--- src/rtl/mul_pkg.sv ---
// Shared types and defaults for the sequential shift-add multiplier.
package mul_pkg;

   localparam int MUL_WIDTH = 16;

   typedef enum logic [1:0] {
      IDLE,
      BUSY,
      FIXUP,
      DONE
   } mul_state_e;

endpackage

--- src/rtl/seq_multiplier_if.sv ---
// Operand/result handshake bundle for seq_multiplier.
interface seq_multiplier_if
   import mul_pkg::*;
#(
   parameter int WIDTH = MUL_WIDTH
);

   logic             in_valid;
   logic             in_ready;
   logic [WIDTH-1:0] op1;
   logic [WIDTH-1:0] op2;
   logic             signed_mode;
   logic             out_valid;
   logic             out_ready;
   logic [WIDTH-1:0] result;
   logic [WIDTH-1:0] result_hi;
   logic             carry_out;

   modport master (
      output in_valid, op1, op2, signed_mode, out_ready,
      input  in_ready, out_valid, result, result_hi, carry_out
   );

   modport slave (
      input  in_valid, op1, op2, signed_mode, out_ready,
      output in_ready, out_valid, result, result_hi, carry_out
   );

endinterface

--- src/rtl/seq_multiplier.sv ---
// Sequential multiplier: one shift-add step per cycle on magnitudes, sign fixed up at the end.
module seq_multiplier
   import mul_pkg::*;
#(
   parameter int WIDTH = MUL_WIDTH
) (
   input logic              clk,
   input logic              rst,
   seq_multiplier_if.slave  bus
);

   localparam int CNT_W = $clog2(WIDTH);
   localparam int PROD_W = 2 * WIDTH;

   mul_state_e        state;
   logic [CNT_W-1:0]  cnt;
   logic [WIDTH-1:0]  mcand;
   logic [PROD_W-1:0] acc;
   logic              neg;
   logic              smode;
   logic              in_ready_r;
   logic              out_valid_r;
   logic [WIDTH-1:0]  result_r;
   logic [WIDTH-1:0]  result_hi_r;
   logic              carry_r;
   logic [PROD_W-1:0] prod_fix;

   function automatic logic [WIDTH-1:0] magnitude(input logic [WIDTH-1:0] op, input logic sm);
      logic signed [WIDTH-1:0] s_op;
      s_op = signed'(op);
      if (sm && s_op < 0)
         return unsigned'(-s_op);
      return op;
   endfunction

   // Add the multiplicand into the upper half when the current multiplier bit is set, then shift right.
   function automatic logic [PROD_W-1:0] shift_add(input logic [PROD_W-1:0] a, input logic [WIDTH-1:0] m);
      logic [WIDTH:0] sum;
      sum = {1'b0, a[PROD_W-1:WIDTH]} + (a[0] ? {1'b0, m} : {(WIDTH+1){1'b0}});
      return {sum, a[WIDTH-1:1]};
   endfunction

   function automatic logic overflow(input logic [PROD_W-1:0] p, input logic sm);
      if (sm)
         return p[PROD_W-1:WIDTH] != {WIDTH{p[WIDTH-1]}};
      return p[PROD_W-1:WIDTH] != '0;
   endfunction

   always_comb begin
      prod_fix = acc;
      if (neg)
         prod_fix = -acc;
   end

   // Datapath registers carry no reset; they are always reloaded at acceptance before use.
   always_ff @(posedge clk) begin
      case (state)
         IDLE: begin
            if (bus.in_valid && in_ready_r) begin
               mcand <= magnitude(bus.op1, bus.signed_mode);
               acc   <= {{WIDTH{1'b0}}, magnitude(bus.op2, bus.signed_mode)};
               neg   <= bus.signed_mode & (bus.op1[WIDTH-1] ^ bus.op2[WIDTH-1]);
               smode <= bus.signed_mode;
            end
         end
         BUSY: acc <= shift_add(acc, mcand);
         default: ;
      endcase
   end

   always_ff @(posedge clk) begin
      if (rst) begin
         state       <= IDLE;
         cnt         <= '0;
         in_ready_r  <= 1'b1;
         out_valid_r <= 1'b0;
         result_r    <= '0;
         result_hi_r <= '0;
         carry_r     <= 1'b0;
      end else begin
         case (state)
            IDLE: begin
               if (bus.in_valid && in_ready_r) begin
                  cnt        <= CNT_W'(WIDTH - 1);
                  in_ready_r <= 1'b0;
                  state      <= BUSY;
               end
            end
            BUSY: begin
               cnt <= cnt - CNT_W'(1);
               if (cnt == '0)
                  state <= FIXUP;
            end
            FIXUP: begin
               result_r    <= prod_fix[WIDTH-1:0];
               result_hi_r <= prod_fix[PROD_W-1:WIDTH];
               carry_r     <= overflow(prod_fix, smode);
               out_valid_r <= 1'b1;
               state       <= DONE;
            end
            DONE: begin
               if (bus.out_ready) begin
                  out_valid_r <= 1'b0;
                  in_ready_r  <= 1'b1;
                  state       <= IDLE;
               end
            end
            default: state <= IDLE;
         endcase
      end
   end

   assign bus.in_ready  = in_ready_r;
   assign bus.out_valid = out_valid_r;
   assign bus.result    = result_r;
   assign bus.result_hi = result_hi_r;
   assign bus.carry_out = carry_r;

endmodule

--- src/flat_wrapper.sv ---
// flat-port wrapper written by rule: the top's interface ports become plain ports
module seq_multiplier_flat import mul_pkg::*;
#(
   parameter int WIDTH = MUL_WIDTH
)
  (clk, rst, bus_in_valid, bus_op1, bus_op2, bus_signed_mode, bus_out_ready, bus_in_ready, bus_out_valid, bus_result, bus_result_hi, bus_carry_out);
  seq_multiplier_if #(.WIDTH(WIDTH)) bus_i ();
  input logic clk;
  input logic rst;
  input wire logic [$bits(bus_i.in_valid)-1:0] bus_in_valid;
  input wire logic [$bits(bus_i.op1)-1:0] bus_op1;
  input wire logic [$bits(bus_i.op2)-1:0] bus_op2;
  input wire logic [$bits(bus_i.signed_mode)-1:0] bus_signed_mode;
  input wire logic [$bits(bus_i.out_ready)-1:0] bus_out_ready;
  output wire logic [$bits(bus_i.in_ready)-1:0] bus_in_ready;
  output wire logic [$bits(bus_i.out_valid)-1:0] bus_out_valid;
  output wire logic [$bits(bus_i.result)-1:0] bus_result;
  output wire logic [$bits(bus_i.result_hi)-1:0] bus_result_hi;
  output wire logic [$bits(bus_i.carry_out)-1:0] bus_carry_out;
  assign bus_i.in_valid = bus_in_valid;
  assign bus_i.op1 = bus_op1;
  assign bus_i.op2 = bus_op2;
  assign bus_i.signed_mode = bus_signed_mode;
  assign bus_i.out_ready = bus_out_ready;
  assign bus_in_ready = bus_i.in_ready;
  assign bus_out_valid = bus_i.out_valid;
  assign bus_result = bus_i.result;
  assign bus_result_hi = bus_i.result_hi;
  assign bus_carry_out = bus_i.carry_out;
  seq_multiplier #(.WIDTH(WIDTH)) u_core (.clk(clk), .rst(rst), .bus(bus_i));
endmodule
--- config.mk ---
export PLATFORM = asap7
export DESIGN_NAME = seq_multiplier_flat
export DESIGN_NICKNAME = d
export VERILOG_FILES = /design/src/rtl/mul_pkg.sv /design/src/rtl/seq_multiplier_if.sv /design/src/rtl/seq_multiplier.sv /design/src/flat_wrapper.sv
export SDC_FILE = /design/constraint.sdc
export NUM_CORES = 1
export LEC_CHECK = 0
export ABC_CLOCK_PERIOD_IN_PS = 1605
export BUFFER_PORTS_ARGS = -buffer_cell BUFx2_ASAP7_75t_R
export CAP_MARGIN = 20
export CORE_MARGIN = 2.5
export CORE_UTILIZATION = 55
export CORNER = WC
export CTS_CLUSTER_SIZE = 20
export DETAILED_ROUTE_END_ITERATION = 10
export PLACE_DENSITY = 0.75
export SYNTH_ARGS = -nofsm -noshare
export SYNTH_HDL_FRONTEND = slang
export SYNTH_SLANG_ARGS = --single-unit
--- constraint.sdc ---
# times in ps, capacitances in fF
create_clock -name clk -period 1605 [get_ports clk]
set_input_delay 321 -clock clk [delete_from_list [all_inputs] [get_ports clk]]
set_output_delay 321 -clock clk [all_outputs]
set_load 0.5 [all_outputs]
--- asap7_excerpts/config.mk ---
# Excerpt of asap7/config.mk
# A value set with ?= is a default, which the design's own settings replace.
export DONT_USE_CELLS          = *x1p*_ASAP7* *xp*_ASAP7*
export DONT_USE_CELLS          += SDF* ICG*
export MIN_ROUTING_LAYER       ?= M2
export MIN_CLK_ROUTING_LAYER   ?= M4
export MAX_ROUTING_LAYER       ?= M7
--- asap7_excerpts/tech.lef ---
# Excerpt of asap7/lef/asap7_tech_1x_201209.lef
LAYER M1
  TYPE ROUTING ;
  DIRECTION VERTICAL ;
  PITCH 0.036 ;
  WIDTH 0.018 ;
END M1
LAYER M2
  TYPE ROUTING ;
  DIRECTION HORIZONTAL ;
  WIDTH 0.018 ;
  PITCH 0.045 0.036 ;
END M2
LAYER M3
  TYPE ROUTING ;
  DIRECTION VERTICAL ;
  PITCH 0.036 ;
  WIDTH 0.018 ;
END M3
LAYER M4
  TYPE ROUTING ;
  DIRECTION HORIZONTAL ;
  PITCH 0.048 ;
  WIDTH 0.024 ;
END M4
LAYER M5
  TYPE ROUTING ;
  DIRECTION VERTICAL ;
  PITCH 0.048 ;
  WIDTH 0.024 ;
END M5
LAYER M6
  TYPE ROUTING ;
  DIRECTION HORIZONTAL ;
  PITCH 0.064 ;
  WIDTH 0.032 ;
END M6
LAYER M7
  TYPE ROUTING ;
  DIRECTION VERTICAL ;
  PITCH 0.064 ;
  WIDTH 0.032 ;
  TYPE ROUTING ;
  DIRECTION VERTICAL ;
END M7
# Excerpt of asap7/lef/asap7sc7p5t_28_R_1x_220121a.lef
SITE asap7sc7p5t
  CLASS CORE ;
  SIZE 0.054 BY 0.270 ;
END asap7sc7p5t
--- asap7_excerpts/setRC.tcl ---
# Excerpt of asap7/setRC.tcl
# kohm/um and fF/um, for estimates until the routed wires are extracted.
set_layer_rc -layer M2 -resistance 4.62311E-02 -capacitance 1.84542E-01
set_layer_rc -layer M3 -resistance 3.63251E-02 -capacitance 1.53955E-01
set_layer_rc -layer M4 -resistance 2.03083E-02 -capacitance 1.89434E-01
set_layer_rc -layer M5 -resistance 1.93005E-02 -capacitance 1.71593E-01
set_layer_rc -layer M6 -resistance 1.18619E-02 -capacitance 1.76146E-01
set_layer_rc -layer M7 -resistance 1.25311E-02 -capacitance 1.47030E-01
set_wire_rc -signal -resistance 3.23151E-02 -capacitance 1.73323E-01
set_wire_rc -clock -resistance 5.13971E-02 -capacitance 1.44549E-01
--- asap7_excerpts/cells.lib ---
/* Excerpt of the cell library that the flow read, with its values unchanged. Cells: for some kinds
   of gate, the type with the most total area after synthesis (run 1). Some cells of the worst setup
   path after layout (run 1) are included. Some of that path's arcs have their delay table, in full.
   Of an arc's conditions, only those that set its delay on the path are kept. Units and nominal
   conditions, the same in each file, are given once. Everything else is left out. */
/* asap7/lib/NLDM/asap7sc7p5t_AO_RVT_SS_nldm_211120.lib.gz */
library (asap7sc7p5t_AO_RVT_SS_nldm_211120) {
  delay_model : table_lookup;
  capacitive_load_unit (1,ff);
  leakage_power_unit : "1pW";
  time_unit : "1ps";
  voltage_unit : "1V";
  nom_temperature : 100;
  nom_voltage : 0.63;
  operating_conditions (PVT_0P63V_100C) {
    process : 1;
    temperature : 100;
    voltage : 0.63;
  }
  lu_table_template (delay_template_7x7_x1) {
    variable_1 : input_net_transition;
    variable_2 : total_output_net_capacitance;
  }
  cell (AO221x1_ASAP7_75t_R) {
    area : 0.1458;
    pin (Y) {
      direction : output;
      function : "(A1 * A2) + (B1 * B2) + (C)";
      timing () {
        related_pin : "B1";
        timing_sense : positive_unate;
        timing_type : combinational;
        when : "(A1 * !A2 * B2 * !C)";
        cell_fall (delay_template_7x7_x1) {
          index_1 ("5, 10, 20, 40, 80, 160, 320");
          index_2 ("0.72, 1.44, 2.88, 5.76, 11.52, 23.04, 46.08");
          values ( \
            "41.4094, 46.9065, 55.9303, 71.4213, 100.04, 155.982, 267.415", \
            "42.4893, 47.9806, 56.9991, 72.4971, 101.097, 157.059, 268.493", \
            "44.7449, 50.2475, 59.2692, 74.7692, 103.396, 159.344, 270.785", \
            "50.1474, 55.6475, 64.7587, 80.2289, 108.878, 164.827, 276.27", \
            "59.4056, 65.0639, 74.3334, 89.9099, 118.389, 174.314, 285.743", \
            "71.6571, 77.539, 87.0178, 102.804, 132.058, 188.378, 299.772", \
            "87.3693, 93.753, 103.491, 119.714, 149.128, 205.678, 318.053" \
          );
        }
      }
    }
    pin (A1) {
      direction : input;
      capacitance : 0.437155;
    }
    pin (A2) {
      direction : input;
      capacitance : 0.404668;
    }
    pin (B1) {
      direction : input;
      capacitance : 0.483656;
    }
    pin (B2) {
      direction : input;
      capacitance : 0.451061;
    }
    pin (C) {
      direction : input;
      capacitance : 0.447895;
    }
  }
}
/* asap7/lib/NLDM/asap7sc7p5t_INVBUF_RVT_SS_nldm_220122.lib.gz */
library (asap7sc7p5t_INVBUF_RVT_SS_nldm_211120) {
  lu_table_template (delay_template_7x7_x1) {
    variable_1 : input_net_transition;
    variable_2 : total_output_net_capacitance;
  }
  cell (BUFx2_ASAP7_75t_R) {
    area : 0.0729;
    leakage_power () {
      value : 1885.9;
    }
    pin (Y) {
      direction : output;
      function : "A";
      timing () {
        related_pin : "A";
        timing_sense : positive_unate;
        timing_type : combinational;
        cell_rise (delay_template_7x7_x1) {
          index_1 ("5, 10, 20, 40, 80, 160, 320");
          index_2 ("1.44, 2.88, 5.76, 11.52, 23.04, 46.08, 92.16");
          values ( \
            "24.4071, 29.7048, 39.3654, 58.0474, 95.0163, 168.819, 316.285", \
            "26.3042, 31.6256, 41.1868, 59.9505, 96.839, 170.67, 318.201", \
            "29.897, 35.1704, 44.8399, 63.53, 100.531, 174.337, 321.807", \
            "36.702, 41.9959, 51.6744, 70.2806, 107.291, 181.112, 328.579", \
            "46.8935, 52.3365, 62.1418, 80.8792, 117.768, 191.583, 339.081", \
            "60.9308, 66.7068, 76.5867, 95.437, 132.318, 205.994, 353.48", \
            "79.8397, 86.3696, 96.8407, 115.442, 152.355, 226.391, 373.977" \
          );
        }
      }
    }
    pin (A) {
      direction : input;
      capacitance : 0.5065;
    }
  }
}
/* asap7/lib/NLDM/asap7sc7p5t_SEQ_RVT_SS_nldm_220123.lib */
library (asap7sc7p5t_SEQ_RVT_SS_nldm_220123) {
  cell (DFFHQNx1_ASAP7_75t_R) {
    area : 0.2916;
    leakage_power () {
      value : 3148.24;
    }
    pin (QN) {
      direction : output;
      function : "IQN";
    }
    pin (CLK) {
      direction : input;
      capacitance : 0.446638;
    }
    pin (D) {
      direction : input;
      capacitance : 0.524726;
    }
    ff (IQN,IQNN) {
      clocked_on : "CLK";
      next_state : "!D";
    }
  }
}
/* asap7/lib/NLDM/asap7sc7p5t_SIMPLE_RVT_SS_nldm_211120.lib.gz */
library (asap7sc7p5t_SIMPLE_RVT_SS_nldm_211120) {
  lu_table_template (delay_template_7x7_x1) {
    variable_1 : input_net_transition;
    variable_2 : total_output_net_capacitance;
  }
  cell (NAND2x1_ASAP7_75t_R) {
    area : 0.08748;
    pin (Y) {
      direction : output;
      function : "(!A) + (!B)";
      timing () {
        related_pin : "A";
        timing_sense : negative_unate;
        timing_type : combinational;
        cell_rise (delay_template_7x7_x1) {
          index_1 ("5, 10, 20, 40, 80, 160, 320");
          index_2 ("0.72, 1.44, 2.88, 5.76, 11.52, 23.04, 46.08");
          values ( \
            "15.0962, 19.883, 29.2549, 47.7918, 84.6969, 158.391, 305.688", \
            "16.7544, 21.5823, 30.9931, 49.4975, 86.3887, 160.096, 307.408", \
            "20.3222, 25.1208, 34.5319, 53.1347, 90.0094, 163.691, 310.89", \
            "27.0473, 32.5429, 42.1174, 60.3528, 97.3364, 171.251, 318.23", \
            "36.5192, 44.0199, 56.3233, 75.6876, 112.783, 186.234, 333.076", \
            "49.6106, 59.9014, 76.6312, 102.907, 143.096, 216.843, 363.528", \
            "67.8863, 81.7722, 104.887, 140.586, 195.538, 278.349, 425.004" \
          );
        }
      }
    }
    pin (A) {
      direction : input;
      capacitance : 0.924899;
    }
    pin (B) {
      direction : input;
      capacitance : 0.924444;
    }
  }
  cell (XNOR2x2_ASAP7_75t_R) {
    area : 0.16038;
    leakage_power () {
      value : 3279.96;
    }
    pin (Y) {
      direction : output;
      function : "(A * B) + (!A * !B)";
    }
    pin (A) {
      direction : input;
      capacitance : 0.902191;
    }
    pin (B) {
      direction : input;
      capacitance : 0.858791;
    }
  }
}
After elaboration in Yosys (flattened, before gate mapping)

Index checks and enable logic that the tools add are counted.

Multiplexer cells: 30
Order comparisons: 2
$add $sub $neg: 5
Equality and inequality tests: 7
Bitwise logic cells: 2
Reductions and logical operators: 14

Operators by type and width:

| cell                | number |
|---|---|
| $mux 16             | 5 |
| $mux 32             | 2 |
| $pmux 32 s2         | 1 |
| $lt 16x1->1 const B | 2 |
| $neg 16->16         | 2 |
| $neg 32->32         | 1 |
| $add 16x17->17      | 1 |
| $ne 16x16->1        | 1 |
| $reduce_bool 16->1  | 1 |
| $mux 1              | 14 |
| $pmux 2 s4          | 1 |
| $pmux 4 s2          | 1 |
| $mux 2              | 3 |
| $reduce_and 2->1    | 3 |
| $reduce_and 3->1    | 2 |
| $reduce_bool 2->1   | 3 |
| $eq 2x2->1 const B  | 2 |
| $logic_not 4->1     | 1 |
| $mux 4              | 1 |
| $ne 2x1->1 const B  | 2 |
| $pmux 1 s2          | 2 |
| $sub 4x1->4 const B | 1 |
| $logic_and 1x1->1   | 3 |
| $eq 2x1->1 const B  | 1 |
| other kinds (4)     | 4 |

Logic and storage cells: 71
Flip-flop bits (word level): 91
Output and inout bits: 35
Input port bits: 37

Logic depth before layout (Yosys ltp)

Gate-level depths: netlist (run 1).

Depth after elaboration: 8
Mapped depth: 15
Gate-level depth less buffers: 11

Worst setup path before layout (run 1)

No wires, ideal clock.

Path type: in2reg
From: input bus_op2[3]
To: register u_core.acc[14]
Path slack: 818.2 ps
Cell stages on the path: 8
Data required time: 1,594.1 ps
Buffers on the path: 0
Data arrival time: 776.0 ps
Cells stage by stage: OR4x1 OR3x1 OR4x1 OR4x1 OR3x1 NAND2x1 XNOR2x2 AO222x2

Cells in the longest elaborated chain, start to end: 8

Ends and longest elaborated chain:

| item                 | RTL line             | RTL |
|---|---|---|
| start, declared      | flat_wrapper.sv:12   | `input wire logic [$bits(bus_i.op2)-1:0] bus_op2;` |
| $lt 16x1->1          | seq_multiplier.sv:31 | `if (sm && s_op < 0)` |
| $logic_and 1x1->1    | seq_multiplier.sv:31 |  |
| $mux 1               | seq_multiplier.sv:31 |  |
| $mux 1               | seq_multiplier.sv:59 | `if (bus.in_valid && in_ready_r) begin` |
| $mux 1               | seq_multiplier.sv:57 | `case (state)` |
| $mux 16 *            | seq_multiplier.sv:33 | `return op;` |
| $mux 32 *            | seq_multiplier.sv:59 |  |
| $pmux 32 s2 *        | seq_multiplier.sv:57 |  |
| end signal, assigned | seq_multiplier.sv:61 | `acc <= {{WIDTH{1'b0}}, magnitude(bus.op2, bus.signed_mode)};` |
| end signal, assigned | seq_multiplier.sv:66 | `BUSY: acc <= shift_add(acc, mcand);` |
| end, declared        | seq_multiplier.sv:18 | `logic [PROD_W-1:0] acc;` |

Every way passes the cells marked *; elsewhere a longest branch is shown, timed or not. The select of a mux whose other input is x is not followed.
A chain may end at the register's enable or synchronous reset.

Final worst setup path (run 1)

From: register u_core.acc[0]
To: register u_core.acc[29]

Cells in the longest elaborated chain, start to end: 3

Ends and longest elaborated chain:

| item           | RTL line             | RTL |
|---|---|---|
| $mux 16        | seq_multiplier.sv:39 | `sum = {1'b0, a[PROD_W-1:WIDTH]} + (a[0] ? {1'b0, m} : {(WIDTH+1){1'b0}});` |
| $add 16x17->17 | seq_multiplier.sv:39 |  |
| $pmux 32 s2    | seq_multiplier.sv:57 |  |

Every way passes these cells.

Cells and area after synthesis (run 1), for the excerpt's cell types

Instances and area:

| cell type                     | number | area of all instances (um^2) |
|---|---|---|
| DFFHQNx1                      | 91     | 26.536 |
| XNOR2x2                       | 47     | 7.538 |
| BUFx2                         | 96     | 6.998 |
| NAND2x1                       | 37     | 3.237 |
| AO221x1                       | 5      | 0.729 |
| types not in the excerpt (32) | 540    | 53.990 |
| total                         | 816    | 99.027 |

Slew, load and delay along the final worst setup path (run 1)

With extracted wires. A load is pins plus wire; the timer also models wire resistance, so a delay can differ from the table's value at that load.

Path type: reg2reg
Clock arrival at the launching flip-flop: 98.6 ps

Arc by arc:

| cell type | pins      | edge in and out | input wire delay (ps) | slew at the input (ps) | fanout | output load (fF) | arc delay (ps) | arrival at the output (ps) |
|---|---|---|---|---|---|---|---|---|
| DFFHQNx2  | CLK to QN | rise to rise    | 0.0                   | 43.6                   | 8      | 5.56             | 113.7          | 212.3 |
| BUFx2     | A to Y    | rise to rise    | 0.2                   | 64.5                   | 37     | 32.85            | 137.7          | 350.2 |
| NOR2x1    | B to Y    | rise to fall    | 7.2                   | 259.1                  | 1      | 2.05             | 68.3           | 425.7 |
| FAx1      | B to CON  | fall to rise    | 0.2                   | 74.3                   | 4      | 2.92             | 80.6           | 506.5 |
| AO221x1   | B1 to Y   | rise to rise    | 0.3                   | 117.3                  | 1      | 1.29             | 67.0           | 573.8 |
| OAI21x1   | B to Y    | rise to fall    | 0.1                   | 31.0                   | 1      | 0.47             | 17.7           | 591.6 |
| AO32x1    | B1 to Y   | fall to fall    | 0.0                   | 22.7                   | 3      | 2.27             | 57.3           | 648.9 |
| AO21x1    | A1 to Y   | fall to fall    | 0.2                   | 36.1                   | 3      | 2.33             | 48.2           | 697.4 |
| AO221x1   | B1 to Y   | fall to fall    | 0.2                   | 31.7                   | 3      | 3.04             | 63.3           | 760.9 |
| NAND2x1   | A to Y    | fall to rise    | 0.2                   | 44.0                   | 3      | 1.92             | 36.9           | 798.0 |
| AND3x1    | B to Y    | rise to rise    | 0.1                   | 49.3                   | 1      | 0.49             | 41.9           | 840.0 |
| AO221x1   | C to Y    | rise to rise    | 0.0                   | 18.4                   | 1      | 0.56             | 29.0           | 869.1 |

Data arrival time: 869.1 ps
Data required time: 1,682.7 ps
Path slack: 813.6 ps

==> flow_summary.yaml, run 1 <==
worst_setup_path:
  crit_path_frequent_cell: "AO221x1"
  crit_path_max_incr_delay_ps: 138
  crit_cells: 11
  path_buf_inv: 1
  reg2reg_depth: 11
  arrival_ps: 869
  cp_top_family: "compound AO/OA/AOI/OAI gates"
  end_kind: "flip-flop"
  worstPathCellList: "BUFx2 > NOR2x1 > FAx1 > AO221x1 > OAI21x1 > AO32x1 > AO21x1 > AO221x1 > NAND2x1 > AND3x1 > AO221x1"
  startpoint_type: "flip-flop"
  crit_slowest_cell: "BUFx2"
  critPathMaxFanout: 37
  path_class: "flip-flop to flip-flop"
  crit_required_ps: 1683
synth:
  synth_area_um2: 99.0
  ys_ff_latch: 91
  synth_top_area_share_pct: 26.8
  synth.distinct_cells: 37
  synth.avg_cell_area_um2: 0.121
  syn_nets: 854
  synth_top_area_cell: "DFFHQNx1"
  synthTopCellsByArea: "DFFHQNx1, XNOR2x2, BUFx2"
  syn_inst: 816
  yosysSeqAreaShare_pct: 26.8
  yosysWarningCount: 1
floorplan:
  fp-row-count: 48
  die_h_um: 18.4
  dieWidth_um: 18.4
  coreArea_um2: 173
  io_pins: 72
  start_util_pct: 57.3
  dieArea_um2: 339
grt:
  grt_pass1_wl_um: 3230
  first_global_vias: 6485
  grt_overflow: 0
  grt.total_usage_pct: 7.10
  grt_max_degree: 41
min_path:
  hold_class: "flip-flop to flip-flop"
  whs_path_depth: 1
power_and_ir_drop:
  pwr-share-seq_pct: 32.4
  vdd_drop_max_v: 0.000951
  p_switching_w: 0.000150
  leakage_nw: 1180
  power.density_mw_per_mm2: 3690
  switching_share_pct: 39.8
  clockPowerShare_pct: 10.3
  p_int_w: 0.000226
  combinationalPowerShare_pct: 57.3
timing:
  tightest_slew_ps: 274
  min_period_over_period_pct: 49.3
  timing.hold.ws_ps: 96.4
  max_freq_mhz: 1260
  finalWorstSetupSlack_ps: 814
  relSlewSlack_pct: 14.4
  skew_ps: 6.87
  period_minus_slack_ps: 791
  tns_ps: 0
  slew_viol_final: 0
  final-hold-violation-count: 0
  rsz0062_at_grt: "false"
  setup-violations-final: 0
drt:
  ant_nets: 0
  firstDrtPassIters: 4
  viasPerCell: 7.84
  drc: 0
  wl_per_cell_um: 2.25
  dr_total_vias: 7094
  routed_wl_um: 2040
  initialDrtViolationCount: 266
run:
  maxCapViolCount: 0
clock_tree:
  clockRootBuffer: "BUFx4"
  clkSlewWorstSetupHoldPaths_ps: 44
  cts_buffers: 9
  clock-sinks: 91
  ctsHoldBuffers: 0
  cts_buffer_depth: 2
  post_cts_resize_count: 0
  cts_setup_buffers: 0
  clk_latency_ps: 99
  htree_levels: 3
  cts_tree: "done"
status:
  status: "complete, no violations"
placed_design:
  place.gp.congestion: 0.558
  portBuffers: 71
  hpwl_um: 1590
  dp_slack_ps: 766
  dp.cells: 889
cells_and_area:
  num-nets-final: 842
  layout-drive-gt1-share_pct: 39.8
  diodes: 0
  stdcell_count: 905
  syn2layout_area_growth_pct: 3.20
cells by family after synthesis:
family          after synthesis  synth area share [%]
simple gates                231                  21.6
buf+inv                     172                  10.8
compound gates              238                  27.2
fa+ha+maj                     5                 0.736
xor+xnor                     79                  12.8
flops                        91                  26.8
layer usage:
metal | wire [µm] | track usage (%) | up-vias
M7 | 0 | 0 | -
M6 | 0 | 0 | 0
M5 | 61 | 2.13 | 0
M4 | 176 | 2.07 | 50
M3 | 961 | 13.7 | 356
M2 | 841 | 16.6 | 3864
M1 | - | - | 2824
registers in the layout, indices dropped and copies added, names as in the netlist, 2 cells and up:
register	cells
u_core.bus.result	16
u_core.acc	32
u_core.mcand	16
u_core.state	2
u_core.bus.result_hi	16
u_core.cnt	4
placed cells by master, fill, tap and decap left out, drive strengths merged:
| master | netlist | routed |
|---|---|---|
| OR4 | 9 | 9 |
| AND3 | 36 | 36 |
| AO32 | 13 | 13 |
| AND2 | 30 | 30 |
| OAI22 | 11 | 11 |
| AOI211 | 8 | 8 |
| XOR2 | 32 | 32 |
| INV | 71 | 76 |
| AO31 | 2 | 2 |
| AO221 | 5 | 5 |
| AOI21 | 5 | 5 |
| DFFHQN | 91 | 91 |
| OA21 | 43 | 43 |
| OA211 | 43 | 43 |
| OA222 | 8 | 8 |
| OA31 | 1 | 1 |
| AO21 | 72 | 72 |
| AO222 | 1 | 1 |
| OAI21 | 21 | 21 |
| OA33 | 1 | 1 |
| OR3 | 37 | 37 |
| XNOR2 | 47 | 47 |
| MAJ | 4 | 4 |
| NAND3 | 2 | 2 |
| OA22 | 4 | 4 |
| NAND2 | 37 | 37 |
| FA | 1 | 1 |
| NOR3 | 1 | 1 |
| BUF | 101 | 89 |
| AND5 | 9 | 9 |
| NOR2 | 27 | 27 |
| OR2 | 9 | 9 |
| AND4 | 29 | 29 |
| OR5 | 5 | 5 |
Yosys cell counts:
master and count:
FAx1 1, NOR3x1 1, AO31x2 2, BUFx3 2, XNOR2x2 47, OA33x2 1
OR4x1 9, BUFx2 96, AND2x2 30, AO32x1 13, AO21x1 72, OR5x1 5
NAND3x1 2, OAI21x1 21, OA211x2 43, OR2x2 9, MAJx2 4, AND3x1 36
AOI211x1 8, INVx1 71, AND4x1 28, DFFHQNx1 91, OAI22x1 11, AO221x1 5
AOI21x1 5, OA22x2 4, NAND2x1 37, BUFx6f 3, OA222x2 8, NOR2x1 27
AND4x2 1, XOR2x2 32, AO222x2 1, OA31x2 1, OR3x1 37, OA21x2 43
AND5x1 9
power groups by stage:
stage / logic, W / registers (W) / clock network [W]
detailed placement: 0.000215 / 0.000124 / 0
CTS: 0.000216 / 0.000122 / 0.0000390
floorplan: 0.000218 / 0.000106 / 0
global placement: 0.000213 / 0.000123 / 0
global route: 0.000226 / 0.000124 / 0.0000407
finish: 0.000216 / 0.000122 / 0.0000387
cell type report:
class	instances	area [µm²]
clock buffers	11	1.79
clock inverters	5	0.467
repair buffers	78	5.69
multi-input cells	553	61.8
well taps	96	2.80
fillers	946	70.7
inverters	71	3.11
flip-flops and latches	91	26.6
final timing paths:
path / start / to / slack, ps
hold / removal: u_core.acc[0]$_DFFE_PP_ / u_core.acc[0]$_DFFE_PP_ / 96
setup reg to reg: u_core.acc[0]$_DFFE_PP_ / u_core.acc[29]$_SDFFCE_PN0P_ / 814
setup / recovery: u_core.acc[0]$_DFFE_PP_ / u_core.acc[29]$_SDFFCE_PN0P_ / 814
hold reg to reg: u_core.acc[0]$_DFFE_PP_ / u_core.acc[0]$_DFFE_PP_ / 96
per-stage QoR:
| step | instance area, µm² | power [W] | util (%) |
|---|---|---|---|
| 6_report | 102 | 0.000377 | 59.1 |
| 5_1_grt | 102 | 0.000391 | 59.1 |
| 4_1_cts | 102 | 0.000377 | 59.1 |
| 3_5_place_dp | 99.9 | 0.000340 | 57.8 |
| 3_3_place_gp | 99.9 | 0.000336 | 57.8 |
| 2_1_floorplan | 99.0 | 0.000324 | - |
No activity file was read; power rests on OpenSTA's default activity.
==> inputs of run 2 (changes only) <==
--- a/config.mk
+++ b/config.mk
@@ -5,7 +5,8 @@
 export SDC_FILE = /design/constraint.sdc
 export NUM_CORES = 1
 export LEC_CHECK = 0
-export ABC_CLOCK_PERIOD_IN_PS = 1605
+export ABC_AREA = 1
+export ABC_CLOCK_PERIOD_IN_PS = 750
 export BUFFER_PORTS_ARGS = -buffer_cell BUFx2_ASAP7_75t_R
 export CAP_MARGIN = 20
 export CORE_MARGIN = 2.5
==> constraint.sdc (replaced) <==
# times in ps, capacitances in fF
create_clock -name clk -period 750 [get_ports clk]
set_input_delay 150 -clock clk [delete_from_list [all_inputs] [get_ports clk]]
set_output_delay 150 -clock clk [all_outputs]
set_load 0.5 [all_outputs]
==> flow_summary.yaml, run 2 <==
status:
  status: "complete, no violations"
placed_design:
  placed_cell_area_um2: 109
  portBuffers: 71
  dp.cells: 1054
  place.gp.congestion: 0.571
  hpwl_um: 1680
floorplan:
  dieWidth_um: 18.7
  dieArea_um2: 351
  fp-row-count: 50
  coreArea_um2: 184
  start_util_pct: 56.2
  io_pins: 72
  die_h_um: 18.7
cells_and_area:
  design_area_um2: 110
  layout-drive-gt1-share_pct: 27.5
  largest-register: "u_core.acc"
  multi_input_area_um2: 66.6
  syn2layout_area_growth_pct: 6.32
  register_area_um2: 26.5
  stdcell_count: 1069
  final_cell_mix: "INVx1, NOR2x1, NAND2x1, DFFHQNx1, AO21x1"
  diodes: 0
  final_common_cell: "INVx1"
  num-nets-final: 1003
  largest_register_ffs: 32
  fill_cells: 1088
drt:
  dr_wl_m4_um: 185
  firstDrtPassIters: 4
  wl_per_cell_um: 1.91
  wl_m3_um: 911
  drc: 0
  viasPerCell: 6.80
  m2Wirelength_um: 891
  routed_wl_um: 2040
  dr_total_vias: 7267
  initialDrtViolationCount: 138
  ant_nets: 0
power_and_ir_drop:
  leakage_nw: 1280
  total_power_w: 0.000707
  vdd_drop_max_v: 0.00190
  power.density_mw_per_mm2: 6420
min_path:
  hold_class: "flip-flop to flip-flop"
timing:
  max_freq_mhz: 1730
  tightest_slew_ps: 249
  setup-violations-final: 0
  period_minus_slack_ps: 576
  slew_viol_final: 0
  skew_ps: 7.26
  min_period_over_period_pct: 76.9
  tns_ps: 0
  rsz0062_at_grt: "false"
  final-hold-violation-count: 0
  timing.hold.ws_ps: 79.0
  relSlewSlack_pct: 22.3
worst_setup_path:
  end_kind: "flip-flop"
  path_class: "flip-flop to flip-flop"
  startpoint_type: "flip-flop"
  crit_required_ps: 823
  critPathMaxFanout: 27
  arrival_ps: 650
synth:
  syn_nets: 961
  synth_ff_type: "DFFHQNx1"
  yosysWarningCount: 1
  synth_area_um2: 104
  synth.distinct_cells: 35
  synth.avg_cell_area_um2: 0.112
  synth_top_area_cell: "DFFHQNx1"
  yosysMostFrequentCell: "INVx1"
  syn_inst: 923
  synthArstFlopShare_pct: 0
  synth_common_cells: "INVx1, NOR2x1, DFFHQNx1, NAND2x1, AO21x1"
  ys_ff_latch: 91
  yosysSeqAreaShare_pct: 25.6
  synth_top_area_share_pct: 25.6
  synthTopCellsByArea: "DFFHQNx1, NOR2x1, NAND2x1"
grt:
  first_global_vias: 6552
  grt.busiest_layer: "M2"
  grt.total_usage_pct: 7.13
  grt_overflow: 0
  grt_use_m4_pct: 1.97
  grt_max_degree: 34
  grt_pass1_wl_um: 3270
  use_m3_pct: 13.2
  use_m2_pct: 17.7
clock_tree:
  htree_levels: 3
  clkSlewWorstSetupHoldPaths_ps: 42
  cts_tree: "done"
  clk_latency_ps: 97
  cts_buffer_depth: 2
  clockRootBuffer: "BUFx4"
  ctsHoldBuffers: 0
  cts_buffers: 9
  clock-sinks: 91
  cts_setup_buffers: 0
  post_cts_resize_count: 0
run:
  maxCapViolCount: 0
run 2: cell types whose count changed after synthesis, sizes merged, moves of 17 or more:
cell	delta
BUF	-52
INV	+79
NOR2	+75
AND4	-27
XNOR2	-41
NAND3	+17
AOI21	+41
OR3	-33
OAI21	+35
NAND2	+58
OA211	-39
run 2: layout make-up:
class / instances / area share, %
clock buffers: 11 / 1.12
clock inverters: 4 / 0.265
inverters: 150 / 6.05
multi-input cells: 633 / 60.5
flip-flops and latches: 91 / 24.1
well taps: 100 / 2.65
repair buffers: 80 / 5.36
run 2: power breakdown:
part | internal [W] | leakage [nW] | switching, W
Clock | 0.0000249 | 25.2 | 0.0000373
Combinational | 0.000185 | 1000 | 0.000248
Sequential | 0.000169 | 252 | 0.0000419
Total | 0.000379 | 1280 | 0.000327
run 2: path summary, 6_finish.rpt:
path                                                 start                                 to  slack (ps)  depth (start not counted)
worst min-delay path            u_core.mcand[15]$_DFFE_PP_         u_core.mcand[15]$_DFFE_PP_          79                          1
worst max register to register        u_core.neg$_DFFE_PP_  u_core.bus.carry_out$_SDFFE_PP0P_         174                         11
worst min register to register  u_core.mcand[15]$_DFFE_PP_         u_core.mcand[15]$_DFFE_PP_          79                          1
worst max-delay path                  u_core.neg$_DFFE_PP_  u_core.bus.carry_out$_SDFFE_PP0P_         174                         11
run 2: routing by layer:
layer / vias up / part of all wire, %
M1: 3035 / -
M2: 3877 / 44
M3: 316 / 45
M4: 39 / 9.1
M5: 0 / 2.5
M6: 0 / 0
M7: - / 0
run 2: through the flow:
step | setup WS [ps] | util, %
CTS | 176 | 59.7
global placement | 166 | 58.9
floorplan | 216 | -
global route | 145 | 59.7
finish | 174 | 59.7
detailed placement | 157 | 58.9
run 2: cell families (layout without fill, tap and decap cells):
family / Yosys count / count (layout) / share of synthesized area, %
adders and majority gates: 1 / 1 / 0.197
DFF: 91 / 91 / 25.6
buffers and inverters: 199 / 245 / 10.1
AOI/OAI and AO/OA: 276 / 276 / 28.4
xor gates and xnor gates: 50 / 50 / 7.75
and+or+nand+nor: 306 / 306 / 28.0
run 2: worst max-delay path, cell delays in order (launching register included):
cell and delay, ps:
DFFHQNx1 97, INVx3 84, OAI21x1 69, NAND3x1 64, NOR2x1 29, XOR2x2 58, NOR2x1 23, NAND3x1 30
NOR2x1 27, AOI21x1 23, OAI21x1 25, AOI21x1 19
